$ cat src/rtl/logic_op_identifier.sv
// logic_op_identifier: observes (a, b, y) samples of an unknown 2-input gate
// and identifies it as AND, OR, XOR or constant-0.
// Build option: define LOGIC_OP_ID_EARLY_EXIT_EN to end collection as soon as
// two samples for the same input pair disagree.
module logic_op_identifier #(
  parameter int MAX_SAMPLES = 16
) (
  input  logic       clk,
  input  logic       rst,
  input  logic       start,
  input  logic       in_valid,
  input  logic       a,
  input  logic       b,
  input  logic       y,
  output logic       in_ready,
  output logic       busy,
  output logic       done,
  output logic [1:0] mode,
  output logic       unknown
);

  typedef enum logic [1:0] {S_IDLE, S_COLLECT, S_REPORT} state_t;

  localparam logic [7:0] MAX_CNT = 8'(MAX_SAMPLES);

  state_t     r_state, w_state_nxt;
  logic [3:0] r_seen, r_table;
  logic [7:0] r_cnt;
  logic       r_conf;
  logic [1:0] r_mode;
  logic       r_unknown;

  logic       w_xfer, w_start_ok, w_finish, w_hit_conf;
  logic [1:0] w_idx;
  logic [3:0] w_seen_nxt, w_table_nxt;
  logic [7:0] w_cnt_nxt;
  logic       w_conf_nxt;
  logic [1:0] w_mode;
  logic       w_unknown;

  assign w_idx      = {a, b};
  assign w_xfer     = in_valid && (r_state == S_COLLECT);
  assign w_start_ok = start && (r_state != S_COLLECT);

  // Fold the current transfer into the collected tables; the verdict is
  // decoded from these so the final sample counts on the REPORT-entry edge.
  always_comb begin
    w_seen_nxt  = r_seen;
    w_table_nxt = r_table;
    w_cnt_nxt   = r_cnt;
    w_hit_conf  = 1'b0;
    if (w_xfer) begin
      w_seen_nxt[w_idx] = 1'b1;
      w_cnt_nxt         = r_cnt + 8'd1;
      // First observation wins; later disagreement only raises the conflict.
      if (!r_seen[w_idx]) w_table_nxt[w_idx] = y;
      else                w_hit_conf         = (r_table[w_idx] != y);
    end
    w_conf_nxt = r_conf || w_hit_conf;
  end

  // Collection ends on full coverage, sample limit, or (optionally) conflict.
  always_comb begin
`ifdef LOGIC_OP_ID_EARLY_EXIT_EN
    w_finish = w_xfer && ((w_seen_nxt == 4'b1111) || (w_cnt_nxt == MAX_CNT) || w_conf_nxt);
`else
    w_finish = w_xfer && ((w_seen_nxt == 4'b1111) || (w_cnt_nxt == MAX_CNT));
`endif
  end

  // Verdict decode; table bit idx = {a,b}, so bit 3 is ab=11.
  always_comb begin
    w_mode    = 2'd3;
    w_unknown = 1'b1;
    if (!w_conf_nxt && (w_seen_nxt == 4'b1111)) begin
      unique case (w_table_nxt)
        4'b1000: begin w_mode = 2'd0; w_unknown = 1'b0; end
        4'b1110: begin w_mode = 2'd1; w_unknown = 1'b0; end
        4'b0110: begin w_mode = 2'd2; w_unknown = 1'b0; end
        4'b0000: begin w_mode = 2'd3; w_unknown = 1'b0; end
        default: begin w_mode = 2'd3; w_unknown = 1'b1; end
      endcase
    end
  end

  // State register.
  always_ff @(posedge clk) begin
    if (rst) r_state <= S_IDLE;
    else     r_state <= w_state_nxt;
  end

  // Next-state logic; start is ignored while collecting.
  always_comb begin
    w_state_nxt = r_state;
    unique case (r_state)
      S_IDLE:    if (start) w_state_nxt = S_COLLECT;
      S_COLLECT: if (w_finish) w_state_nxt = S_REPORT;
      S_REPORT:  w_state_nxt = start ? S_COLLECT : S_IDLE;
      default:   w_state_nxt = S_IDLE;
    endcase
  end

  // Outputs decoded from state; REPORT lasts one cycle so done is a pulse.
  always_comb begin
    in_ready = (r_state == S_COLLECT);
    busy     = (r_state == S_COLLECT);
    done     = (r_state == S_REPORT);
    mode     = r_mode;
    unknown  = r_unknown;
  end

  // Collection datapath and verdict registers.
  always_ff @(posedge clk) begin
    if (rst) begin
      r_seen    <= 4'd0;
      r_table   <= 4'd0;
      r_cnt     <= 8'd0;
      r_conf    <= 1'b0;
      r_mode    <= 2'd3;
      r_unknown <= 1'b1;
    end else if (w_start_ok) begin
      r_seen    <= 4'd0;
      r_table   <= 4'd0;
      r_cnt     <= 8'd0;
      r_conf    <= 1'b0;
      r_mode    <= 2'd3;
      r_unknown <= 1'b1;
    end else if (r_state == S_COLLECT) begin
      r_seen  <= w_seen_nxt;
      r_table <= w_table_nxt;
      r_cnt   <= w_cnt_nxt;
      r_conf  <= w_conf_nxt;
      if (w_finish) begin
        r_mode    <= w_mode;
        r_unknown <= w_unknown;
      end
    end
  end

endmodule
$ cat config.mk
export PLATFORM = asap7
export DESIGN_NAME = logic_op_identifier
export DESIGN_NICKNAME = d
export VERILOG_FILES = /design/src/rtl/logic_op_identifier.sv
export SDC_FILE = /design/constraint.sdc
export NUM_CORES = 1
export LEC_CHECK = 0
export ABC_AREA = 1
export BUFFER_PORTS_ARGS = -buffer_cell BUFx3_ASAP7_75t_R
export CORE_ASPECT_RATIO = 0.5
export CORE_MARGIN = 1.2
export CORE_UTILIZATION = 40
export CORNER = BC
export CTS_CLUSTER_SIZE = 12
export DETAILED_ROUTE_END_ITERATION = 10
export GPL_TIMING_DRIVEN = 0
export PLACE_DENSITY = 0.7
export SYNTH_ARGS = -nofsm -noshare
export SYNTH_HDL_FRONTEND = slang
export SYNTH_SLANG_ARGS = --single-unit
$ cat constraint.sdc
# times in ps, capacitances in fF
create_clock -name clk -period 310 [get_ports clk]
set_clock_uncertainty 10 [all_clocks]
set_input_delay 93 -clock clk [delete_from_list [all_inputs] [get_ports clk]]
set_output_delay 93 -clock clk [all_outputs]
set_load 2 [all_outputs]
=== Word-level counts from Yosys, hierarchy flattened ===
Index checks and enable logic that the tools add are counted.

* Add/sub/neg operators: 1
* Magnitude comparators: 2
* Equal/unequal tests: 11
* Muxes and demuxes: 21
* Bitwise gates (word level): 1
* Reductions and logical operators: 14

{| class="wikitable"
|+ Operators by type and width
! kind !! number
|-
| equality test 4 bit, second input constant || 3
|-
| 2-to-1 mux 4 bit || 3
|-
| case mux 2 bit (3 select lines) || 2
|-
| adder 8 x 1 -> 8 bit, second input constant || 1
|-
| equality test 8 x 5 -> 1 bit, second input constant || 1
|-
| 2-to-1 mux 1 bit || 8
|-
| 2-to-1 mux 8 bit || 1
|-
| 2-to-1 mux 2 bit || 3
|-
| logical AND 1 bit || 5
|-
| binary-select mux 1 bit (select 2 bit) || 2
|-
| bitwise mux 4 bit || 1
|-
| equality test 4 x 3 -> 1 bit, second input constant || 1
|-
| zero test 4 bit || 1
|-
| != test 2 x 1 -> 1 bit, second input constant || 2
|-
| OR 4 bit || 1
|-
| AND reduction 2 bit || 2
|-
| OR reduction 4 bit || 1
|-
| < comparator 2 x 3 -> 1 bit, second input constant || 1
|-
| demux 1 bit (select 2 bit) || 1
|-
| equality test 2 x 1 -> 1 bit, second input constant || 1
|-
| equality test 2 bit, second input constant || 1
|-
| greater-or-equal comparator 2 x 1 -> 1 bit, second input constant || 1
|-
| zero test 2 bit || 1
|-
| logical OR 1 bit || 2
|-
| other kinds (4) || 4
|}

* Register bits: 22
* Input bits: 7
* Word-level logic and storage cells: 57

=== Logic depth before layout (Yosys ltp) ===
Gate-level depths: netlist (run 1).

* Depth after elaboration: 11
* Gate-level depth with buffers: 13
* Mapped depth without buffers: 12

=== Least setup slack after synthesis (run 1) ===
No wires, ideal clock.

* Path kind: input -> register
* From: input port a
* To: register r_mode[0] (netlist: mode[0])
* Setup time: 15.4 ps
* Arrival: 243.5 ps
* Required time: 284.6 ps
* Slack: 41.1 ps
* Stages: 13
* Path through: BUFx4f INVx2 NOR2x1 AND3x2 INVx3 NAND2x2 NAND2x2 NOR2x2 AOI21x1 NOR2x2 INVx4 AOI21x1 NAND2x2

* Word-level cells in the longest chain between the ends: 10

{| class="wikitable"
|+ RTL lines
! element !! RTL line !! source
|-
| start: declaration || 12 || <nowiki>input logic a,</nowiki>
|-
| < comparator 2 x 3 -> 1 bit (implied by the code) or greater-or-equal comparator 2 x 1 -> 1 bit (tied branches) || 53, 56 ||
|-
| logical AND 1 bit (implied by the code) || 53, 56 ||
|-
| 2-to-1 mux 1 bit (implied by the code) || 53, 56 ||
|-
| demux 1 bit (select 2 bit) || 53, 56 ||
|-
| bitwise mux 4 bit or OR 4 bit (tied branches) || - ||
|-
| 2-to-1 mux 4 bit, on equally long branches || 56, 52 ||
|-
| 2-to-1 mux 4 bit or equality test 4 bit (tied branches) || 52, 67, 75 ||
|-
| equality test 4 x 3 -> 1 bit, or another cell as far along || 76 || <nowiki>unique case (w_table_nxt)</nowiki>
|-
| case mux 2 bit (3 select lines) or logical AND 1 bit (tied branches) || 76, 67 ||
|-
| 2-to-1 mux 2 bit or AND reduction 2 bit (tied branches) || - ||
|-
| end signal: assignment || 134 || <nowiki>r_mode <= w_mode;</nowiki>
|-
| end: declaration || 30 || <nowiki>logic [1:0] r_mode;</nowiki>
|}

Parallel ways exist; a longest one is shown, timed or not. The select of a mux whose other input is x is not followed.
A chain may end at the register's enable or synchronous reset.

=== Final worst setup path (run 1) ===
* From: register r_state[1]
* To: output port in_ready

* Word-level cells in the longest chain between the ends: 1

{| class="wikitable"
|+ RTL lines
! element !! RTL line !! source
|-
| start: declaration || 26 || <nowiki>state_t r_state, w_state_nxt;</nowiki>
|-
| start signal: assignment || 89 || <nowiki>else r_state <= w_state_nxt;</nowiki>
|-
| equality test 2 x 1 -> 1 bit || 105 || <nowiki>in_ready = (r_state == S_COLLECT);</nowiki>
|-
| end: declaration || 15 || <nowiki>output logic in_ready,</nowiki>
|}

Every way passes these cells.

==> metrics list, run 1 <==
- The flow ran to the end, and the final reports show no timing, DRC or antenna violations.
- Main flop type after synthesis: DFFHQNx1_ASAP7_75t_R
- The worst setup path is launched from a flop.
* Row count: 18
* Arrival @ worst endpoint: 154 ps
* Number of DRC markers after the initial detailed-route iteration: 20
* Setup crit start: r_state[1]
- Die width: 12.9 um
* Accumulated negative setup slack: 0 ps
- Synthesis-stage register bit count: 22
- Ordered list of cells on the worst path: INVx4, NOR2x2, BUFx2, BUFx3
- Counting along the longest clock path gives a buffer depth of 2.
- Final Hold Violating Endpoints: 0
- Timing would allow up to 3.89 GHz.
- M3 routed WL: 151 um
- Proportion of synthesized chip area in sequential cells: 28.8%
- Height of the chip: 7.67 um
* Ys async rst share: 0%
- In the routed design, unresolved DRC markers number 0.
- Total number of vias: 1374
- For this run, the number of Yosys warnings is 1.
- When the netlist entered floorplanning its net count stood at 188.
- Setup repair after global routing missed its margin: no
* Slowest cell on the critical path: DFFHQNx1_ASAP7_75t_R
- Min-Delay Path Class: reg -> reg
- Period Utilization, post-route: 82.9%
- Final setup violating endpoints: 0
* Area of the die: 99.4 um2
- Leading area contributor after synthesis: DFFHQNx1_ASAP7_75t_R
- Summed over all nets, wire length on M4 after detailed routing comes to 15 um.
* Proportion of layout cells with a drive suffix above 1: 32.5%
- Number of buffers inserted to repair setup after CTS: 0
* Most numerous cell in the Yosys netlist: NOR2x1_ASAP7_75t_R
- Entering global routing, the biggest net connects 12 pins.
* Standard cell area after detailed placement: 24.2 um2
- Gr ovfl total: 0
- The wire-length estimate of the detail-placed layout is 271 um.
* Total standard cell area after synthesis: 22.2 um2
- The repair_antennas step left the layout with diodes totalling 0.
- Leading post-synthesis cells by instance count: NOR2x1_ASAP7_75t_R, DFFHQNx1_ASAP7_75t_R, INVx1_ASAP7_75t_R
- The number of max-slew violations in the final report came to 0.
- Summing all non-filler instances in the final layout gives an area of 24.4 um2.
- Counting every sink on the clock net gives 22.
* Detailed Routing Iterations Pass 1: 2
- Using the TritonRoute via totals, the vias-per-cell ratio works out to 5.97.
- Reg clk slew, reported paths: 25 ps
- Kind of critical path: reg -> out
* Root buffer cell: BUFx2_ASAP7_75t_R
* H-tree levels: 1
- The via count of the first global-routing pass was 1383.
* Starting Density: 43.7%
- Reg-to-reg startpoint: r_state[1]
- In this run the power density over the cells is 7810 nW/um2.
* Weighted congestion reported at the end of routability-driven placement: 0.539
- The routed design has 327 um of wire.
- IR Drop Worst-Case VDD: 2.17 mV
* Crit path largest cell delay: 55 ps
* Place WS: 25.1 ps
- Core outline area: 50.9 um2
- During I/O placement, the number of pins put on the boundary was 13.
* Type of element capturing the critical path: output pin
- The top cell type by area accounts for 28.8% of the synthesized area.
- Max FO, Critical Path: 10
- TritonCTS built the clock tree.
- Quantity of hold-fixing buffers added after cts: 0
- Post-Synthesis Cells: 181
- Required time at the endpoint of the critical path: 207 ps
- Number of buffers inserted during clock tree synthesis: 3
- Fill cells in the final layout number 273.
- Yosys cell types: 26
* First-pass GRT wire length: 582 um
- Worst-margin pin slew: 45.4 ps
- After detailed routing, the average wire length per cell comes to 1.42 um.
* Critical hold path startpoint: r_conf
- GRT Util Overall: 4.44%
- Net count of the finished layout: 203
* Average cell area after synthesis: 0.123 um2
* Clock insertion delay at the later pin of the skew report: 34 ps
- The detail route stage leaves a number of antenna-violating nets equal to 0.
- Area Growth Syn to Fin: 9.63%
* Final WS setup: 53.1 ps
- In this run the static leakage power is 16.1 nW.
- Yosys attributes the largest share of cell area to DFFHQNx1_ASAP7_75t_R, NOR2x1_ASAP7_75t_R, OAI21x1_ASAP7_75t_R.
- PostCTS Resize Cnt: 0
- Total routed wire length on the M2 layer: 144 um
* Headroom to the max-slew limit: 85.8%
- Max Cap Viol: 0
- The routed design could run at a clock period as short as 257 ps.
- Port buffering added 10 buffers.
[where the power goes]
part	switching, mW	total [mW]	leakage (nW)	internal (mW)
Clock	0.0309	0.0442	0.130	0.0133
Combinational	0.0227	0.0367	12.5	0.0140
Sequential	0.00168	0.110	3.50	0.108
[per-layer routing]
metal / vias up / GRT usage (%) / share of wire (%)
M1: 590 / - / -
M2: 736 / 9.96 / 44
M3: 35 / 8.55 / 46
M4: 13 / 1.17 / 4.6
M5: 0 / 1.96 / 4.9
M6: 0 / 0 / 0
M7: - / 0 / 0
[layout by cell type, fill, tap and decap left out]
master	count
INVx2_ASAP7_75t_R	3
NAND2x1_ASAP7_75t_R	15
INVx6_ASAP7_75t_R	1
NAND2x2_ASAP7_75t_R	10
AND3x2_ASAP7_75t_R	2
INVx3_ASAP7_75t_R	1
AND2x2_ASAP7_75t_R	13
INVx1_ASAP7_75t_R	19
BUFx4f_ASAP7_75t_R	1
XOR2x2_ASAP7_75t_R	2
OAI21x1_ASAP7_75t_R	15
INVx4_ASAP7_75t_R	2
BUFx12f_ASAP7_75t_R	1
NAND3x1_ASAP7_75t_R	4
BUFx2_ASAP7_75t_R	6
NOR2x2_ASAP7_75t_R	5
BUFx3_ASAP7_75t_R	10
NOR2x1_ASAP7_75t_R	27
AO21x1_ASAP7_75t_R	5
NOR3x1_ASAP7_75t_R	2
DFFHQNx1_ASAP7_75t_R	22
OA21x2_ASAP7_75t_R	4
XNOR2x2_ASAP7_75t_R	1
AND3x1_ASAP7_75t_R	7
AND3x4_ASAP7_75t_R	1
AOI21x1_ASAP7_75t_R	14
XNOR2x1_ASAP7_75t_R	1
[sequential cells by signal, indices dropped and copies added (netlist names)]
name / count
r_seen: 4
unknown: 1
r_cnt: 8
r_conf: 1
r_table: 4
r_state: 2
mode: 2
[area by class of cell]
cell class | count | area [um2] | share of cell area [%]
timing repair buffer | 10 | 0.875 | 3.59
clock buffer | 3 | 0.219 | 0.897
sequential | 22 | 6.42 | 26.3
buffer | 5 | 0.598 | 2.45
multi-input combinational | 128 | 13.9 | 56.8
tap | 36 | 1.05 | 4.30
inverter | 26 | 1.37 | 5.62
[stage by stage]
stage	std cells	hold slack, ps	power, mW	utilization (%)
CTS	230	33.5	0.192	47.9
global placement	227	32.8	0.151	47.5
detailed placement	227	32.6	0.151	47.5
finish	230	33.2	0.191	47.9
floorplan	181	31.7	0.144	-
global route	230	36.7	0.197	47.9
[path summary, 6_finish.rpt]
path,depth (start not counted),slack (ps),end
worst max-delay path,4,53,in_ready
worst min register to register,3,33,r_conf
worst min-delay path,3,33,r_conf
worst max register to register,10,74,unknown
[worst max-delay path: cells and delay by family (launching register included)]
family / cells / cell delay (ps)
buf+inv: 3 / 45
simple gates: 1 / 19
flops: 1 / 55
[cells by family after synthesis]
family	Yosys count	synth area share [%]
AOI/OAI and AO/OA	38	19.0
xor gates and xnor gates	4	2.95
buffers and inverters	31	8.85
DFF	22	28.8
and+or+nand+nor	86	40.4
Note: power is estimated with default switching activity, not from simulation.
==> run 2: changes to the inputs <==
clock period = 243 ps   (was 310 ps; I/O delays follow)
==> run 2 against run 1 <==
Against the previous run: combinational power up 36%; global-route usage up 0.11 points; final cell count up 1.3%; power up 33%; design area up 2.5%; via count up 0.44%; worst hold slack worse by 5.4 ps; clock power up 45%.
==> metrics list, run 2 (synthesis results as in run 1) <==
* Weighted congestion reported at the end of routability-driven placement: 0.553
- Result of the run: complete, no violations
- Entering global routing, the biggest net connects 14 pins.
- Total number of vias: 1380
* GRT Util Overall: 4.55%
* Kind of critical path: reg -> out
* Number of buffers inserted during clock tree synthesis: 3
- Clock insertion delay at the later pin of the skew report: 36 ps
- Total routed wire length on the M2 layer: 150 um
* Die width: 12.9 um
- Combinational logic is responsible for 19.6% of the overall power.
- M3 routed WL: 160 um
- Clock-pin slew was measured on the worst setup and hold paths at 30 ps.
- After global routing the overflow that remains totals 0.
* Number of global-route vias before repair: 1348
- Cells with a size suffix above 1 make up 34.5% of the layout.
- Leaving out fill and tap cells, the most frequent cell in the layout is NOR2x1_ASAP7_75t_R.
- Core outline area: 50.9 um2
- Power share of the clock group: 25.2%
- Port-buffer cells: 10
- The cell that appears most often on the critical path is BUFx3_ASAP7_75t_R.
* Type of element capturing the critical path: output pin
- Power spread over the standard cell area amounts to 10200 nW/um2.
- H-tree levels: 1
* Flip-flop count of the largest register, all copies and words added: 8
* Util after Layout: 49.1%
* Detail Route Antenna Nets: 0
* Commonest non-fill, non-tap cells in the layout: NOR2x1_ASAP7_75t_R, DFFHQNx1_ASAP7_75t_R, INVx1_ASAP7_75t_R
- Internal: 0.177 mW
- In this run, flip-flops and latches consume 55.2% of the power.
- After detailed routing, the number of vias per cell comes to 5.92.
- Kind of start point of the critical path: flop
* Number of remaining DRC errors: 0
- Of the total power, the share spent switching nets is 30.1%.
- Among all stages on the critical path, the largest delay is contributed by DFFHQNx2_ASAP7_75t_R.
* # IOs: 13
- Detailed placer's ending HPWL: 278 um
* Switch Pwr: 0.0766 mW
* Crit path largest cell delay: 56 ps
- IR Drop Worst-Case VDD: 3.29 mV
- The number of failing hold endpoints at the final stage is 0.
* Area of the die: 99.4 um2
- Clock tree synthesis found a total of 22 sinks.
- For this design the static power due to leakage is 16.8 nW.
- Dividing the detail-routed wire length by the instance count gives 1.45 um.
* Net count of the finished layout: 205
- No sink is reached through more buffers than the 2 on the longest clock path.
- Quantity of hold-fixing buffers added after cts: 0
- Biggest regs: r_cnt (8), r_seen (4), r_table (4)
- The initial utilization of the core area, before any placement, comes to 43.7%.
- Highest routing layer actually used: M5
- Period Utilization, post-route: 97.5%
- TritonCTS built the clock tree.
- Height of the chip: 7.67 um
- The signal on the critical path passes through INVx4, NOR2x2, BUFx3, BUFx3.
- For the finished layout, the period the worst path requires is 237 ps.
- Slew Limit Fails: 0
- Row generation in the floorplan step produced 18 rows.
- Summed over all layers, the routed wires come to 339 um.
- Cell Count Post-Placement: 227
* M4 routed WL: 15 um
* Area Growth Syn to Fin: 12.3%
- Arrival @ worst endpoint: 154 ps
- Max-cap violations in this run came to 0.
* Min-Delay Path Class: in -> reg
- After the flow finishes, the layout carries non-filler instances totaling 233.
* Max Clk Rate: 4.22 GHz
- Register name with the most flops: r_cnt
- Worst-margin pin slew: 45.1 ps
- First-pass GRT wire length: 592 um
- 0 antenna diodes ended up in the layout.
- Detailed Routing Iterations Pass 1: 2
* Required time at the endpoint of the critical path: 160 ps
* Root buffer cell: BUFx2_ASAP7_75t_R
* Headroom to the max-slew limit: 85.9%
- After the first detailed-routing iteration, the DRC count stood at 19.
* Max FO, Critical Path: 10
* Final setup violating endpoints: 0
-- run 2: cell count changes in the layout (fill, tap and decap cells not counted), sizes merged --
cell	before	now
INV	26	27
BUF	18	20
-- run 2: area by class of cell --
cell class	count	area, um2
timing repair buffer	12	1.05
inverter	26	1.43
fill	277	25.9
sequential	22	6.44
clock buffer	3	0.219
multi-input combinational	128	14.0
clock inverter	1	0.0729
tap	36	1.05
buffer	5	0.758
-- run 2: worst paths after layout --
check             startpoint          to  slack, ps  cells past startpoint
setup / recovery  r_state[1]    in_ready          6                      4
hold / removal           rst  r_state[0]         28                      2
setup reg to reg  r_state[1]     mode[1]          8                     12
hold reg to reg       r_conf      r_conf         34                      3
-- run 2: power by group through the flow --
stage / Sequential [mW] / Clock (mW) / Combinational, mW
6_report: 0.140 / 0.0639 / 0.0498
4_1_cts: 0.140 / 0.0654 / 0.0489
3_5_place_dp: 0.146 / 0 / 0.0487
5_1_grt: 0.141 / 0.0690 / 0.0521
3_3_place_gp: 0.146 / 0 / 0.0485
2_1_floorplan: 0.145 / 0 / 0.0399
-- run 2: what timing repair did --
action	CTS	global route
resized for setup	0	3
setup buffers	0	2
endpoints found under the setup margin	0	4
-- run 2: metrics by stage --
stage                     hold WS, ps  setup slack [ps]  cell area (um2)  power (mW)  TNS [ps]
after floorplan                  31.7             -4.16             22.6       0.185     -12.1
after global placement           32.7             -22.1             24.5       0.194     -85.9
after detailed placement         33.0             -24.1             24.5       0.194     -97.0
after CTS                        27.1             0.140             24.8       0.254         0
after global routing             25.8            -0.156             25.0       0.262    -0.156
final                            27.8              6.11             25.0       0.254         0
-- run 2: critical path: cells and delay by family (launching register included) --
| family | cells | cell delay (ps) |
|---|---|---|
| flops | 1 | 56 |
| buf+inv | 3 | 42 |
| simple gates | 1 | 18 |
-- run 2: layer usage --
| metal | global-route usage [%] | vias up |
|---|---|---|
| M1 | - | 595 |
| M2 | 10.6 | 743 |
| M3 | 8.90 | 30 |
| M4 | 1.13 | 12 |
| M5 | 1.49 | 0 |
| M6 | 0 | 0 |
| M7 | 0 | - |
==> run 3: changes to the inputs <==
CTS_BUF_LIST = BUFx4_ASAP7_75t_R BUFx8_ASAP7_75t_R BUFx16f_ASAP7_75t_R   (was not set)
==> run 3 against run 2 <==
Against the previous run: via count fell by 1.2%; largest power group unchanged; combinational power up 1%; clock-buffer cell count is the same; non-clock buffer count unchanged; critical path depth did not move; utilization up 0.29 points; flip-flop and latch count is the same; sequential share of layout area shrank 0.15 points; wire length shrank 0.59%; maximum frequency decreased by 0.43%.
==> metrics list, run 3 (synthesis results as in run 1) <==
- The flow ran to the end, and the final reports show no timing, DRC or antenna violations.
* Worst-margin pin slew: 44.6 ps
- In this run the standard cell core region covers 50.9 um2.
- For the worst setup path, the data required time is 160 ps.
- Flip-flop count of the largest register, all copies and words added: 8
- Slew Limit Fails: 0
* Starting Density: 43.7%
- Register name with the most flops: r_cnt
- The setup path with the least slack is of type reg -> out.
- For this run the aggregate overflow at the end of global routing stands at 0.
* Drt via density: 5.85
- Data on the critical path arrives at its endpoint at 155 ps.
- The tree is rooted in a BUFx4_ASAP7_75t_R.
- Detail Route Antenna Nets: 0
- Max FO, Critical Path: 10
- The first TritonRoute pass finished after 2 iterations.
* GRT Util Overall: 4.56%
* Net count of the finished layout: 205
* Reg clk slew, reported paths: 19 ps
- # IOs: 13
* Inserted Diodes: 0
* First-pass GRT wire length: 590 um
- In this run the vertical extent of the chip is 7.67 um.
* Area Growth Syn to Fin: 13.0%
* Area of the multi-input gates: 14.0 um2
- Measured against its own limit, the worst slew margin works out to 86.1%.
- After routing the design area is 25.1 um2.
* H-tree levels: 1
* Total number of vias: 1363
- The clock period could shrink to 238 ps.
- TritonCTS built the clock tree.
* Number of buffers inserted during clock tree synthesis: 3
* Maximum number of pins on one net before global-route repair: 14
* Number of remaining DRC errors: 0
- Min-Delay Path Class: in -> reg
* Final setup violating endpoints: 0
* Area of the die: 99.4 um2
- Counting the fill cells in the layout gives 277.
- Type of element capturing the critical path: output pin
- The floorplan has 18 rows.
- Summing all placed instances gives a cell area of 24.5 um2.
- Max Cap Viol: 0
- Flip-flop and latch area: 6.44 um2
- Most common cell after layout, fill and taps aside: NOR2x1_ASAP7_75t_R
- Proportion of layout cells with a drive suffix above 1: 34.5%
* Util after Layout: 49.4%
- VDD sags by at most 3.76 mV.
- Number of global-route vias before repair: 1351
- Die width: 12.9 um
- Weighted congestion reported at the end of routability-driven placement: 0.553
- Final Hold Violating Endpoints: 0
- After legalization and detailed placement, the total HPWL measured 278 um.
- LEAKAGE: 17.0 nW
- In this run the power density over the cells is 10600 nW/um2.
* CTS sink cnt: 22
- Bufs on Longest Clock Path: 2
- Dividing the detail-routed wire length by the instance count gives 1.45 um.
- The clock reaches the later pin of the worst-skew pair after 40 ps.
- Wires add up to 337 um.
- Leaving out fill and tap cells, the most frequent cells in the layout are NOR2x1_ASAP7_75t_R, DFFHQNx1_ASAP7_75t_R, INVx1_ASAP7_75t_R.
- Max Clk Rate: 4.20 GHz
- In this run, post-CTS hold repair placed 0 buffers.
- Biggest regs: r_cnt (8), r_seen (4), r_table (4)
* Kind of start point of the critical path: flop
- In this run the tool buffered the top-level ports with 10 buffer cells.
* Number of DRC markers after the initial detailed-route iteration: 13
- Period Utilization, post-route: 97.9%
-- run 3: cell count changes in the layout (fill, tap and decap cells not counted) --
cell                change
BUFx3_ASAP7_75t_R       -1
BUFx4_ASAP7_75t_R       +3
BUFx2_ASAP7_75t_R       -3
BUFx6f_ASAP7_75t_R      +1
-- run 3: worst paths after layout --
check | from | endpoint | slack [ps] | depth (start not counted)
worst max-delay path | r_state[1] | in_ready | 5 | 4
worst min register to register | r_conf | r_conf | 33 | 3
worst max register to register | r_state[1] | mode[1] | 10 | 12
worst min-delay path | rst | r_state[0] | 27 | 2
-- run 3: per-stage QoR --
| stage | total power [mW] | setup TNS, ps | hold slack (ps) | setup slack, ps | cells |
|---|---|---|---|---|---|
| floorplan | 0.185 | -12.1 | 31.7 | -4.16 | 181 |
| CTS | 0.268 | 0 | 24.8 | 1.04 | 231 |
| detailed placement | 0.194 | -97.0 | 33.0 | -24.1 | 227 |
| global route | 0.276 | -0.206 | 25.9 | -0.206 | 233 |
| global placement | 0.194 | -85.9 | 32.7 | -22.1 | 227 |
| finish | 0.268 | 0 | 27.1 | 5.10 | 233 |
-- run 3: area by class of cell --
type                    instances  share of cell area, %
repair buffers                 12                   4.41
multi-input cells             128                   55.6
well taps                      36                   4.18
flip-flops and latches         22                   25.6
plain buffers                   5                   3.02
inverters                      26                   5.68
clock inverters                 1                  0.290
clock buffers                   3                   1.22
-- run 3: layer usage --
metal / wire, um / track usage [%]
M5: 13 / 1.54
M7: 0 / 0
M6: 0 / 0
M4: 12 / 1.25
M2: 152 / 10.6
M3: 159 / 8.77
-- run 3: timing repair --
item                                    CTS  global route
endpoints found under the setup margin    1             3
setup buffers                             0             2
resized for setup                         1             3
pin swaps                                 0             0
-- run 3: worst max-delay path, stage by stage (launching register included) --
cell and delay (ps):
DFFHQNx2_ASAP7_75t_R 54, INVx4_ASAP7_75t_R 10, NOR2x2_ASAP7_75t_R 18, BUFx3_ASAP7_75t_R 20, BUFx6f_ASAP7_75t_R 12
-- run 3: power by group --
part           total (mW)  switching [mW]  internal (mW)
clock network      0.0768          0.0448         0.0320
registers           0.140         0.00215          0.138
logic              0.0505          0.0298         0.0206
total               0.268          0.0767          0.191
